--- src/rtl/ddp_rx_parse.sv ---
// Receive-side DDP parser: validates and strips the header beat, forwards payload
// beats to placement tagged with the queue number, and reports the header plus length to RDMAP.
module ddp_rx_parse #(
    parameter int          MAX_BYTES = 16384,
    parameter logic [1:0]  DDP_VER   = 2'b01
) (
    input  logic         clock_i,
    input  logic         reset_i,
    input  logic         rxValid_i,
    output logic         rxReady_o,
    input  logic [255:0] rxData_i,
    input  logic         rxSop_i,
    input  logic         rxEop_i,
    input  logic [5:0]   rxBytes_i,
    input  logic         placeFull_i,
    output logic         placePush_o,
    output logic [255:0] placeData_o,
    output logic [3:0]   placeQN_o,
    output logic         placeLast_o,
    output logic         ddpRx2RdmapHdrValid_o,
    input  logic         rdmapRxHdrReady_i,
    output logic [7:0]   ddpRx2RdmapCtrl_o,
    output logic [55:0]  ddpRx2RdmapHeader_o,
    output logic [7:0]   ddpRx2RdmapDdpCtrl_o,
    output logic [15:0]  ddpRx2RdmapLen_o,
    output logic         ddpRxErr_o,
    output logic [2:0]   ddpRxErrCode_o,
    output logic [15:0]  ddpRxPktCnt_o
);

    typedef enum logic [1:0] {
        ST_IDLE   = 2'd0,
        ST_DATA   = 2'd1,
        ST_REPORT = 2'd2,
        ST_DROP   = 2'd3
    } state_t;

    localparam logic [2:0]  ERR_VER    = 3'd1;
    localparam logic [2:0]  ERR_NOSOP  = 3'd2;
    localparam logic [2:0]  ERR_ABORT  = 3'd3;
    localparam logic [2:0]  ERR_LENGTH = 3'd4;
    localparam logic [16:0] MAX_LEN    = 17'(MAX_BYTES);

    state_t         state_q, state_d;
    logic [7:0]     ddp_ctrl_q, ddp_ctrl_d;
    logic [7:0]     rdmap_ctrl_q, rdmap_ctrl_d;
    logic [55:0]    rdmap_hdr_q, rdmap_hdr_d;
    logic [3:0]     qn_q, qn_d;
    logic [15:0]    len_q, len_d;
    logic           push_q, push_d;
    logic [255:0]   pdata_q, pdata_d;
    logic [3:0]     pqn_q, pqn_d;
    logic           plast_q, plast_d;
    logic           hv_q, hv_d;
    logic           err_q, err_d;
    logic [2:0]     code_q, code_d;
    logic [15:0]    cnt_q, cnt_d;

    logic           accept_s;
    logic           take_hdr_s;
    logic           ver_ok_s;
    logic           over_s;
    logic [16:0]    beat_len_s;
    logic [16:0]    sum_len_s;

    assign rxReady_o  = !reset_i && ((state_q == ST_IDLE) || (state_q == ST_DROP) ||
                                     ((state_q == ST_DATA) && !placeFull_i));
    assign accept_s   = rxValid_i && rxReady_o;
    assign ver_ok_s   = (rxData_i[1:0] == DDP_VER);
    // One bit wider than the length register so the limit check itself cannot wrap.
    assign beat_len_s = rxEop_i ? {11'd0, rxBytes_i} : 17'd32;
    assign sum_len_s  = {1'b0, len_q} + beat_len_s;
    assign over_s     = (sum_len_s > MAX_LEN);

    // Next-state and next-output computation for the parser.
    always_comb begin
        state_d      = state_q;
        ddp_ctrl_d   = ddp_ctrl_q;
        rdmap_ctrl_d = rdmap_ctrl_q;
        rdmap_hdr_d  = rdmap_hdr_q;
        qn_d         = qn_q;
        len_d        = len_q;
        push_d       = 1'b0;
        pdata_d      = pdata_q;
        pqn_d        = pqn_q;
        plast_d      = 1'b0;
        hv_d         = hv_q;
        err_d        = 1'b0;
        code_d       = 3'd0;
        cnt_d        = cnt_q;
        take_hdr_s   = 1'b0;

        case (state_q)
            ST_IDLE, ST_DROP: begin
                if (accept_s) begin
                    if (rxSop_i) begin
                        take_hdr_s = 1'b1;
                    end else if (state_q == ST_IDLE) begin
                        err_d  = 1'b1;
                        code_d = ERR_NOSOP;
                    end else if (rxEop_i) begin
                        state_d = ST_IDLE;
                    end else begin
                        state_d = ST_DROP;
                    end
                end else begin
                    state_d = state_q;
                end
            end
            ST_DATA: begin
                if (accept_s) begin
                    if (rxSop_i) begin
                        // Abandon the open packet; the new sop beat is its own header.
                        err_d      = 1'b1;
                        code_d     = ERR_ABORT;
                        take_hdr_s = 1'b1;
                    end else if (over_s) begin
                        err_d   = 1'b1;
                        code_d  = ERR_LENGTH;
                        state_d = rxEop_i ? ST_IDLE : ST_DROP;
                    end else begin
                        push_d  = 1'b1;
                        pdata_d = rxData_i;
                        pqn_d   = qn_q;
                        plast_d = rxEop_i;
                        len_d   = sum_len_s[15:0];
                        if (rxEop_i) begin
                            state_d = ST_REPORT;
                            hv_d    = 1'b1;
                        end else begin
                            state_d = ST_DATA;
                        end
                    end
                end else begin
                    state_d = ST_DATA;
                end
            end
            ST_REPORT: begin
                if (rdmapRxHdrReady_i) begin
                    hv_d    = 1'b0;
                    cnt_d   = cnt_q + 16'd1;
                    state_d = ST_IDLE;
                end else begin
                    state_d = ST_REPORT;
                end
            end
            default: begin
                state_d = ST_IDLE;
            end
        endcase

        if (take_hdr_s) begin
            ddp_ctrl_d   = rxData_i[7:0];
            rdmap_ctrl_d = rxData_i[15:8];
            rdmap_hdr_d  = rxData_i[71:16];
            qn_d         = rxData_i[75:72];
            len_d        = 16'd0;
            if (!ver_ok_s) begin
                // An abort already flagged this cycle keeps its code.
                if (!err_d) begin
                    err_d  = 1'b1;
                    code_d = ERR_VER;
                end else begin
                    err_d  = 1'b1;
                end
                state_d = rxEop_i ? ST_IDLE : ST_DROP;
            end else if (rxEop_i) begin
                state_d = ST_REPORT;
                hv_d    = 1'b1;
            end else begin
                state_d = ST_DATA;
            end
        end else begin
            take_hdr_s = 1'b0;
        end
    end

    // State and output registers with synchronous reset.
    always_ff @(posedge clock_i) begin
        if (reset_i) begin
            state_q      <= ST_IDLE;
            ddp_ctrl_q   <= 8'd0;
            rdmap_ctrl_q <= 8'd0;
            rdmap_hdr_q  <= 56'd0;
            qn_q         <= 4'd0;
            len_q        <= 16'd0;
            push_q       <= 1'b0;
            pdata_q      <= 256'd0;
            pqn_q        <= 4'd0;
            plast_q      <= 1'b0;
            hv_q         <= 1'b0;
            err_q        <= 1'b0;
            code_q       <= 3'd0;
            cnt_q        <= 16'd0;
        end else begin
            state_q      <= state_d;
            ddp_ctrl_q   <= ddp_ctrl_d;
            rdmap_ctrl_q <= rdmap_ctrl_d;
            rdmap_hdr_q  <= rdmap_hdr_d;
            qn_q         <= qn_d;
            len_q        <= len_d;
            push_q       <= push_d;
            pdata_q      <= pdata_d;
            pqn_q        <= pqn_d;
            plast_q      <= plast_d;
            hv_q         <= hv_d;
            err_q        <= err_d;
            code_q       <= code_d;
            cnt_q        <= cnt_d;
        end
    end

    assign placePush_o           = push_q;
    assign placeData_o           = pdata_q;
    assign placeQN_o             = pqn_q;
    assign placeLast_o           = plast_q;
    assign ddpRx2RdmapHdrValid_o = hv_q;
    assign ddpRx2RdmapCtrl_o     = rdmap_ctrl_q;
    assign ddpRx2RdmapHeader_o   = rdmap_hdr_q;
    assign ddpRx2RdmapDdpCtrl_o  = ddp_ctrl_q;
    assign ddpRx2RdmapLen_o      = len_q;
    assign ddpRxErr_o            = err_q;
    assign ddpRxErrCode_o        = code_q;
    assign ddpRxPktCnt_o         = cnt_q;

endmodule

--- config.mk ---
export PLATFORM = ihp-sg13g2
export DESIGN_NAME = ddp_rx_parse
export DESIGN_NICKNAME = d
export VERILOG_FILES = /design/src/rtl/ddp_rx_parse.sv
export SDC_FILE = /design/constraint.sdc
export NUM_CORES = 1
export LEC_CHECK = 0
export BUFFER_PORTS_ARGS = -buffer_cell sg13g2_buf_1
export CAP_MARGIN = 20
export CORE_ASPECT_RATIO = 1.75
export CORE_MARGIN = 20
export CORE_UTILIZATION = 40
export DETAILED_ROUTE_END_ITERATION = 8
export PLACE_DENSITY_LB_ADDON = 0.05
export SLEW_MARGIN = 10
export SYNTH_ARGS = -nofsm -noshare
export SYNTH_HDL_FRONTEND = slang
export SYNTH_SLANG_ARGS = --single-unit
--- constraint.sdc ---
create_clock -name clock_i -period 3.8 [get_ports clock_i]
set_input_delay 0.76 -clock clock_i [delete_from_list [all_inputs] [get_ports clock_i]]
set_output_delay 0.76 -clock clock_i [all_outputs]
set_load 0.005 [all_outputs]
After elaboration in Yosys (flattened, before gate mapping)

Cells that the tools add are included.

Flip-flop bits (word level): 377
Input port bits: 269
Output and inout port bits: 372
Word-level logic and storage cells: 90

Add/sub/neg operators: 2
Magnitude comparators: 1
Eq/ne operators: 8
Muxes and demuxes: 45
Bitwise logic cells: 4
Reductions and logical operators: 16

Operators by type and width:

| operator                | number |
|---|---|
| $mux W2                 | 14 |
| $mux W1                 | 20 |
| $mux W3                 | 6 |
| $add A16 B6 Y17         | 1 |
| $gt A17 B15 Y1 const B  | 1 |
| $add A16 B1 Y16 const B | 1 |
| $ne A3 B2 Y1 const B    | 3 |
| $reduce_and A4 Y1       | 2 |
| $mux W6                 | 1 |
| $pmux W2 S3             | 1 |
| $pmux W3 S2             | 1 |
| $reduce_or A5 Y1        | 1 |
| $eq A2 B1 Y1 const B    | 2 |
| $eq A2 B2 Y1 const B    | 2 |
| $ne A4 B3 Y1 const B    | 1 |
| $not A1 Y1              | 4 |
| $pmux W1 S2             | 2 |
| $reduce_or A2 Y1        | 2 |
| $reduce_or A4 Y1        | 1 |
| $logic_and A1 B1 Y1     | 3 |
| $reduce_or A3 Y1        | 1 |
| $logic_not A1 Y1        | 2 |
| $logic_not A2 Y1        | 1 |
| $logic_or A1 B1 Y1      | 2 |
| $reduce_and A2 Y1       | 1 |

Depth between registers and ports, before layout

Gate-level depths: netlist of run 1.

Word-level depth: 10
Mapped depth: 16
Gate-level depth less buffers: 8

Worst setup path after synthesis of run 1

OpenSTA, ideal clock, no wires.

Path kind: input port to flip-flop
Start point: in rxBytes_i[1]
End point: reg len_q[2] (netlist: ddpRx2RdmapLen_o[2])
Setup time: 0.122 ns
Arrival time: 2.369 ns
Required time: 3.678 ns
Slack: 1.309 ns
Stages on the path: 14
Buffers on the path: 6
Cell sequence: buf_4 -> a22oi_1 -> buf_2 -> o21ai_1 -> buf_4 -> a221oi_1 -> or3_1 -> nor4_2 -> nand4_1 -> buf_1 -> buf_8 -> buf_8 -> a221oi_1 -> mux2_1

Longest elaborated chain between the ends: 5

RTL lines:

| item                        | line | text |
|---|---|---|
| start, declared             | 14   | `input logic [5:0] rxBytes_i,` |
| $mux W6 (*)                 | 71   | `assign beat_len_s = rxEop_i ? {11'd0, rxBytes_i} : 17'd32;` |
| $add A16 B6 Y17 (*)         | 72   | `assign sum_len_s = {1'b0, len_q} + beat_len_s;` |
| $gt A17 B15 Y1              | 73   | `assign over_s = (sum_len_s > MAX_LEN);` |
| $not A1 Y1 (no line)        | --   |  |
| $reduce_and A4 Y1 (no line) | --   |  |
| end signal, assigned        | 201  | `len_q <= len_d;` |
| end, declared               | 49   | `logic [15:0] len_q, len_d;` |

Mark *: on every way between the ends. The rest lies on a longest branch, timed or not.
A chain may end at the register's enable or synchronous reset.

Final worst setup path of run 1

Start point: in rxBytes_i[1]
End point: reg pdata_q[42] (netlist: placeData_o[42])

Longest elaborated chain between the ends: 5

RTL lines:

| item                        | line | text |
|---|---|---|
| $mux W6                     | 71   |  |
| $add A16 B6 Y17             | 72   |  |
| $gt A17 B15 Y1              | 73   |  |
| $not A1 Y1 (no line)        | --   |  |
| $reduce_and A4 Y1 (no line) | --   |  |
| end signal, assigned        | 203  | `pdata_q <= pdata_d;` |
| end, declared               | 51   | `logic [255:0] pdata_q, pdata_d;` |

No other way between the ends.

==> qor.csv, run 1 <==
stage;metric;value;unit
worst_setup_path;CP startpoint kind;input port;
global_routing;vias in the first global route;17800;
global_routing;grt ovf;0;
clock_network;clock transition at the registers of the reported paths;0.02;ns
worst_setup_path;Critical Path, Cell by Cell;buf_1, a22oi_1, o21ai_1, a221oi_1, nor4_1, or2_1, nor2_1, buf_8, buf_2, buf_1, buf_1, o21ai_1, a21oi_1;
synthesis;Synth top cells by count;dfrbpq_1, a21oi_1, o21ai_1;
pwr;highest ir drop seen on vdd;0.00541;V
die;tapcell count;0;
worst_setup_path;critical path data arrival time;3.19;ns
drt;drt drc;0;
worst_setup_path;Max stage delay on crit path;0.34;ns
finish;# nets final;3321;
synthesis;Syn Area/Cell;17.1;sq um
clock_network;Hold Buf Count CTS;0;
place;Post-DP Area;39900;sq um
timing;Slew @ Worst Pin;0.421;ns
timing;Slew HR;83.2;%
drt;vias per cell;5.62;
synthesis;Warnings, synthesis;1;
clock_network;CTS tree;done;
finish;fin area;42500;sq um
place;number of buffers added on ports;640;
global_routing;largest net degree at the start of global routing;9;
pwr;Power Density;216;nW/um^2
die;Initial Utilization;40.6;%
clock_network;CTS H-tree depth;3;
drt;drt first pass iters;5;
timing;clock skew;0.00766;ns
worst_setup_path;Worst R2R Setup Slack;1.10;ns
clock_network;clock buffer depth;3;
global_routing;first-pass GRT wire length;136000;microns
worst_setup_path;crit path kind;input port to flip-flop;
worst_setup_path;WP depth;13;
synthesis;Top FF cell, synth;dfrbpq_1;
synthesis;most common cell in the netlist;dfrbpq_1;
die;I/O Pins;641;
synthesis;Distinct cells, synth;32;
drt;Routed wire per std cell;30.6;microns
pwr;Lkg Pwr;2470;nW
die;Core Region;79300;sq um
die;die area;106000;sq um
worst_hold_path;cell count of the worst hold path;2;
drt;total wire length;93400;microns
die;chip width;255;microns
synthesis;Seq/Total Area, Yosys;57.3;%
clock_network;clock sink count;377;
timing;Hold Fails Final Rpt;0;
drt;routed length on Metal2;44700;microns
finish;ratio of cells with drive above 1 in the final layout;3.08;%
timing;Max Slew Vio Count;0;
timing;Peak Freq;329;MHz
die;die height;415;microns
synthesis;leading area contributor after synthesis;dfrbpq_1;
worst_setup_path;worst reg2reg path depth;11;
run;# Max-Cap Violations;0;
worst_setup_path;cell family with most CP delay;compound AO/OA/AOI/OAI gates;
timing;minimum clock period;3.04;ns
synthesis;post-synthesis cell area;32200;sq um
place;HPWL Detailed;77700;microns
synthesis;Mapped Cells;1883;
global_routing;initial antenna violation count;0;
clock_network;Post-CTS Resized;0;
clock_network;Setup Fix Bufs, Post-CTS;0;
worst_setup_path;slowest stage cell on the critical path;nor2_1;
timing;unrepaired setup endpoints after global routing;no;
worst_setup_path;CP required;3.95;ns
clock_network;CTS root buffer;buf_16;
timing;crit share post-route;80.1;%
clock_network;number of buffers created by CTS;57;
drt;Iter 0 DRT Violations;856;
synthesis;top cell type's share of synthesized area;57.3;%
drt;vias post-DR;17100;
timing;max-fanout violation count;0;
timing;final setup vio count;0;
synthesis;Synth Register Bits;377;
drt;ANT nets after route;0;
finish;Layout Area Growth over Synthesis;32.0;%
worst_setup_path;critical path buffer and inverter count;5;
status;status;completed;
timing;Setup TNS;0;ns
synthesis;Synth area leaders;dfrbpq_1, a21oi_1, o21ai_1, nand3_1, nand2_1;
clock_network;clock latency on the worst-skew pair;0.28;ns
worst_setup_path;Worst setup EP type;flip-flop;
finish;Fill cells;4615;
worst_setup_path;Critical Path Fanout Max;8;
global_routing;total global-route track usage;11.3;%
drt;wire length on Metal4;1890;microns
drt;routed wl Metal3;46600;microns
place;GP Congestion;0.641;
worst_hold_path;HP Class;flip-flop to flip-flop;
die;Rows;98;
worst_setup_path;most used cell, CP;buf_1;
finish;Antenna diodes;0;
cell families after synthesis:
logic type,synth area share (%)
AOI/OAI and AO/OA,18.5
and+or+nand+nor,15.9
DFF,57.3
buffers and inverters,6.57
xor gates and xnor gates,0.946
muxes,0.732
other,0.0225
per-stage QoR:
stage / std cells / power, W / setup slack (ns) / hold slack (ns) / util (%)
6_report: 3052 / 0.00920 / 0.757 / 0.293 / 53.6
3_3_place_gp: 2993 / 0.00582 / 0.589 / 0.284 / 50.3
4_1_cts: 3052 / 0.00924 / 0.800 / 0.294 / 53.6
3_5_place_dp: 2993 / 0.00582 / 0.497 / 0.288 / 50.3
2_1_floorplan: 2259 / 0.00565 / 1.31 / 0.279 / -
5_1_grt: 3052 / 0.00943 / 0.580 / 0.302 / 53.6
worst paths after layout:
check | from | endpoint
max reg2reg | ddpRx2RdmapLen_o[1] | placeData_o[156]
min | placeData_o[197] | placeData_o[197]
max | rxBytes_i[1] | placeData_o[42]
min reg2reg | placeData_o[197] | placeData_o[197]
state kept, by name (all words and copies together) (netlist names):
| name | cells |
|---|---|
| placePush_o | 1 |
| placeLast_o | 1 |
| ddpRxPktCnt_o | 16 |
| state_q | 2 |
| ddpRx2RdmapLen_o | 16 |
| ddpRxErrCode_o | 3 |
| placeQN_o | 4 |
| ddpRx2RdmapCtrl_o | 8 |
| placeData_o | 256 |
| qn_q | 4 |
| ddpRx2RdmapDdpCtrl_o | 8 |
| ddpRx2RdmapHdrValid_o | 1 |
| ddpRx2RdmapHeader_o | 56 |
| ddpRxErr_o | 1 |
cells in the final DEF (no fill, tap or decap), types with 12 or more instances in the layout:
master	instances
nand3_1	274
buf_16	58
nor2_1	57
dfrbpq_1	377
o21ai_1	281
and2_1	27
nor4_1	12
buf_2	25
buf_1	906
nand2_1	171
tiehi	377
inv_1	20
a21oi_1	356
mux2_1	13
xnor2_1	14
per-layer routing:
layer / share of wire (%) / GRT usage, % / up-vias
Metal2: 48 / 25.9 / 7902
Metal3: 50 / 19.7 / 342
Metal5: 0.24 / 0.0684 / -
Metal1: - / - / 8881
Metal4: 2.0 / 0.0982 / 12
layout make-up:
cell class	instances	area, sq um	area share, %
repair buffers	939	6970	16.4
clock buffers	58	2630	6.18
tie cells	377	2740	6.43
multi-input cells	1281	11600	27.3
flip-flops and latches	377	18500	43.4
clock inverters	1	5.44	0.0128
inverters	19	103	0.243
tightest hold or removal path, delay by kind of cell, from the launching register on:
family,cells,cell delay [ns]
DFF,1,0.17
and+or+nand+nor,1,0.04
AOI/OAI and AO/OA,1,0.05
power breakdown:
part	internal [W]	switching, W
Clock	0.00222	0.00120
Combinational	0.000103	0.000219
Sequential	0.00544	0.0000180
No activity file was read; power rests on OpenSTA's default activity.
==> run 2, diff against run 1 <==
--- a/config.mk
+++ b/config.mk
@@ -5,6 +5,7 @@
 export SDC_FILE = /design/constraint.sdc
 export NUM_CORES = 1
 export LEC_CHECK = 0
+export ABC_AREA = 1
 export BUFFER_PORTS_ARGS = -buffer_cell sg13g2_buf_1
 export CAP_MARGIN = 20
 export CORE_ASPECT_RATIO = 1.75
==> constraint.sdc (replaced) <==
create_clock -name clock_i -period 3.1 [get_ports clock_i]
set_input_delay 0.62 -clock clock_i [delete_from_list [all_inputs] [get_ports clock_i]]
set_output_delay 0.62 -clock clock_i [all_outputs]
set_load 0.005 [all_outputs]
==> run 2 against run 1 <==
  * First-iteration DRC count down 46%
  * Non-clock buffer count is 91 lower
  * Largest cell class unchanged
  * Worst setup slack got worse by 0.51 ns
  * Design area down 6.5%
  * Total power rose by 33%
==> qor.csv, run 2 <==
stage;metric;value;unit;change
synthesis;Synth area leaders;dfrbpq_1, a21oi_1, o21ai_1, inv_1, buf_8;;
global_routing;total global-route track usage;10.3;%;-1.0 points
drt;Routed wire per std cell;27.7;microns;-9.5%
global_routing;vias in the first global route;15100;;-15%
finish;ratio of cells with drive above 1 in the final layout;4.77;%;+1.7 points
timing;Slew HR;80.6;%;-2.6 points
die;Core Region;73200;sq um;-7.7%
drt;routed length on Metal2;34800;microns;-22%
synthesis;Synth top cells by count;dfrbpq_1, a21oi_1, o21ai_1;;
synthesis;leading area contributor after synthesis;dfrbpq_1;;
timing;Hold Fails Final Rpt;0;;unchanged
die;Initial Utilization;40.7;%;+0.057 points
timing;final setup vio count;0;;unchanged
finish;most frequent cells in the layout;buf_1, dfrbpq_1, tiehi, a21oi_1, o21ai_1;;
die;chip width;246;microns;-3.3%
worst_setup_path;CP startpoint kind;input port;;
status;status;completed;;
timing;max-fanout violation count;0;;unchanged
timing;final worst slack;0.242;ns;-0.515 ns
die;die area;98700;sq um;-6.7%
global_routing;initial antenna violation count;0;;unchanged
worst_setup_path;CP required;3.25;ns;-0.70 ns
synthesis;Distinct cells, synth;26;;-19%
drt;drt first pass iters;4;;-1
pwr;highest ir drop seen on vdd;0.00862;V;+59%
pwr;Lkg Pwr;2270;nW;-8.2%
worst_setup_path;critical path data arrival time;3.01;ns;-0.18 ns
timing;Max Slew Vio Count;0;;unchanged
place;HPWL Detailed;66400;microns;-15%
finish;Antenna diodes;0;;unchanged
synthesis;Top FF cell, synth;dfrbpq_1;;
finish;Layout Area Growth over Synthesis;33.6;%;
drt;routed wl Metal3;43000;microns;-7.8%
drt;total wire length;78400;microns;-16%
worst_hold_path;HP Class;flip-flop to flip-flop;;
clock_network;Hold Buf Count CTS;0;;unchanged
synthesis;post-synthesis cell area;29800;sq um;-7.6%
finish;Fill cells;4236;;-8.2%
worst_setup_path;Worst setup EP type;flip-flop;;
clock_network;clock latency on the worst-skew pair;0.28;ns;about the same
timing;crit share post-route;92.2;%;
clock_network;CTS H-tree depth;3;;unchanged
worst_setup_path;crit path kind;input port to flip-flop;;
synthesis;top cell type's share of synthesized area;62.0;%;+4.7 points
drt;drt drc;0;;unchanged
place;Placed Cells;2766;;-7.6%
finish;max reg flops;256;;unchanged
global_routing;grt ovf;0;;unchanged
run;# Max-Cap Violations;0;;unchanged
timing;Slew @ Worst Pin;0.488;ns;+0.0664 ns
timing;clock skew;0.00690;ns;-0.000758 ns
drt;Iter 0 DRT Violations;460;;-46%
die;die height;401;microns;-3.5%
clock_network;clock sink count;377;;unchanged
pwr;Overall Power;0.0123;W;+33%
finish;# nets final;3098;;-6.7%
drt;ANT nets after route;0;;unchanged
timing;Hold WS;0.282;ns;-0.0111 ns
global_routing;first-pass GRT wire length;114000;microns;-16%
clock_network;CTS tree;done;;
die;tapcell count;0;;unchanged
place;GP Congestion;0.637;;-0.66%
timing;Peak Freq;350;MHz;
synthesis;Seq/Total Area, Yosys;62.0;%;+4.7 points
drt;vias per cell;5.00;;-11%
clock_network;clock transition at the registers of the reported paths;0.02;ns;about the same
timing;unrepaired setup endpoints after global routing;no;;
timing;minimum clock period;2.86;ns;
clock_network;clock buffer depth;3;;unchanged
finish;final core occ;54.3;%;+0.70 points
drt;wire length on Metal4;585;microns;-69%
worst_setup_path;Critical Path Fanout Max;8;;unchanged
pwr;Power Density;309;nW/um^2;+43%
drt;vias post-DR;14200;;-17%
synthesis;Warnings, synthesis;1;;unchanged
finish;commonest non-fill, non-tap cell in the layout;buf_1;;
synthesis;most common cell in the netlist;dfrbpq_1;;
die;Rows;94;;-4.1%
clock_network;CTS root buffer;buf_16;;
place;number of buffers added on ports;640;;unchanged
synthesis;Mapped Cells;1669;;-11%
synthesis;Synth Register Bits;377;;unchanged
die;I/O Pins;641;;unchanged
global_routing;largest net degree at the start of global routing;9;;unchanged
place;pre-CTS setup slack;-0.192;ns;-0.689 ns
clock_network;number of buffers created by CTS;57;;unchanged
synthesis;Syn Area/Cell;17.8;sq um;+4.2%
finish;Layout Cells excl Fill;2829;;-7.3%
[run 2: cell types whose count changed in the layout (fill, tap and decap cells not counted), sizes merged, moves of 8 or more]
cell | before | now
inv | 20 | 302
nand3 | 274 | 16
nand2 | 171 | 48
buf | 997 | 906
o21ai | 281 | 360
and2 | 27 | 2
nor2 | 57 | 32
mux2 | 13 | 0
nor4 | 13 | 1
xnor2 | 14 | 3
a21oi | 356 | 364
[run 2: path summary, 6_finish.rpt]
check        cells past startpoint               end  slack [ns]           startpoint
max                             27  placeData_o[114]        0.24              rxEop_i
max reg2reg                     26  placeData_o[114]        0.48  ddpRx2RdmapLen_o[0]
min reg2reg                      2  placeData_o[162]        0.28     placeData_o[162]
min                              2  placeData_o[162]        0.28     placeData_o[162]
[run 2: what timing repair did]
| action | CTS | global route |
|---|---|---|
| setup buffers | 0 | 4 |
| setup endpoints to repair | 0 | 42 |
| resized for setup | 0 | 7 |
[run 2: worst max-delay path, cell delays in order]
cell	delay [ns]
buf_2	0.09
nand3_1	0.12
o21ai_1	0.14
nand2_1	0.09
nand2_2	0.05
nand2_2	0.05
nand2_2	0.05
nand2_2	0.05
nand2_2	0.04
nand2_2	0.07
nand2_2	0.06
nand4_1	0.17
nor2_2	0.11
nand3_1	0.11
nand2_1	0.09
nand3_1	0.11
nand2_2	0.05
nand2_2	0.07
inv_2	0.04
nand3_1	0.09
buf_1	0.11
buf_8	0.10
buf_8	0.08
buf_2	0.11
buf_2	0.12
buf_1	0.11
a21oi_1	0.09
[run 2: routing by layer]
| metal | GRT usage [%] | share of wire (%) |
|---|---|---|
| Metal5 | 0 | 0 |
| Metal4 | 0 | 0.75 |
| Metal3 | 19.9 | 55 |
| Metal2 | 21.3 | 44 |
[run 2: power by group]
part           internal, W  switching, W  total (W)
combinational     0.000353      0.000607   0.000961
clock              0.00272       0.00145    0.00418
sequential         0.00703      0.000114    0.00714
total               0.0101       0.00217     0.0123
[run 2: cell type report]
type                            count  area [sq um]  share of cell area [%]
Clock buffer                       58          2630                    6.62
Clock inverter                      1          5.44                  0.0137
Inverter                          301          1670                    4.20
Multi-Input combinational cell    867          7830                    19.7
Sequential cell                   377         18500                    46.4
Tie cell                          377          2740                    6.88
Timing Repair Buffer              848          6420                    16.2
[run 2: stage by stage]
| stage | setup TNS [ns] | instance area, sq um |
|---|---|---|
| floorplan | 0 | 32500 |
| global placement | 0 | 37100 |
| detailed placement | -4.81 | 37100 |
| CTS | 0 | 39700 |
| global route | 0 | 39800 |
| finish | 0 | 39800 |
[run 2: kinds of logic (layout without fill, tap and decap cells)]
logic type,after synthesis,after routing,synth area share (%)
compound gates,725,725,22.1
buf+inv,424,1208,11.7
flops,377,377,62.0
simple gates,134,134,3.79
xor+xnor,8,8,0.390
other cells,1,377,0.0244
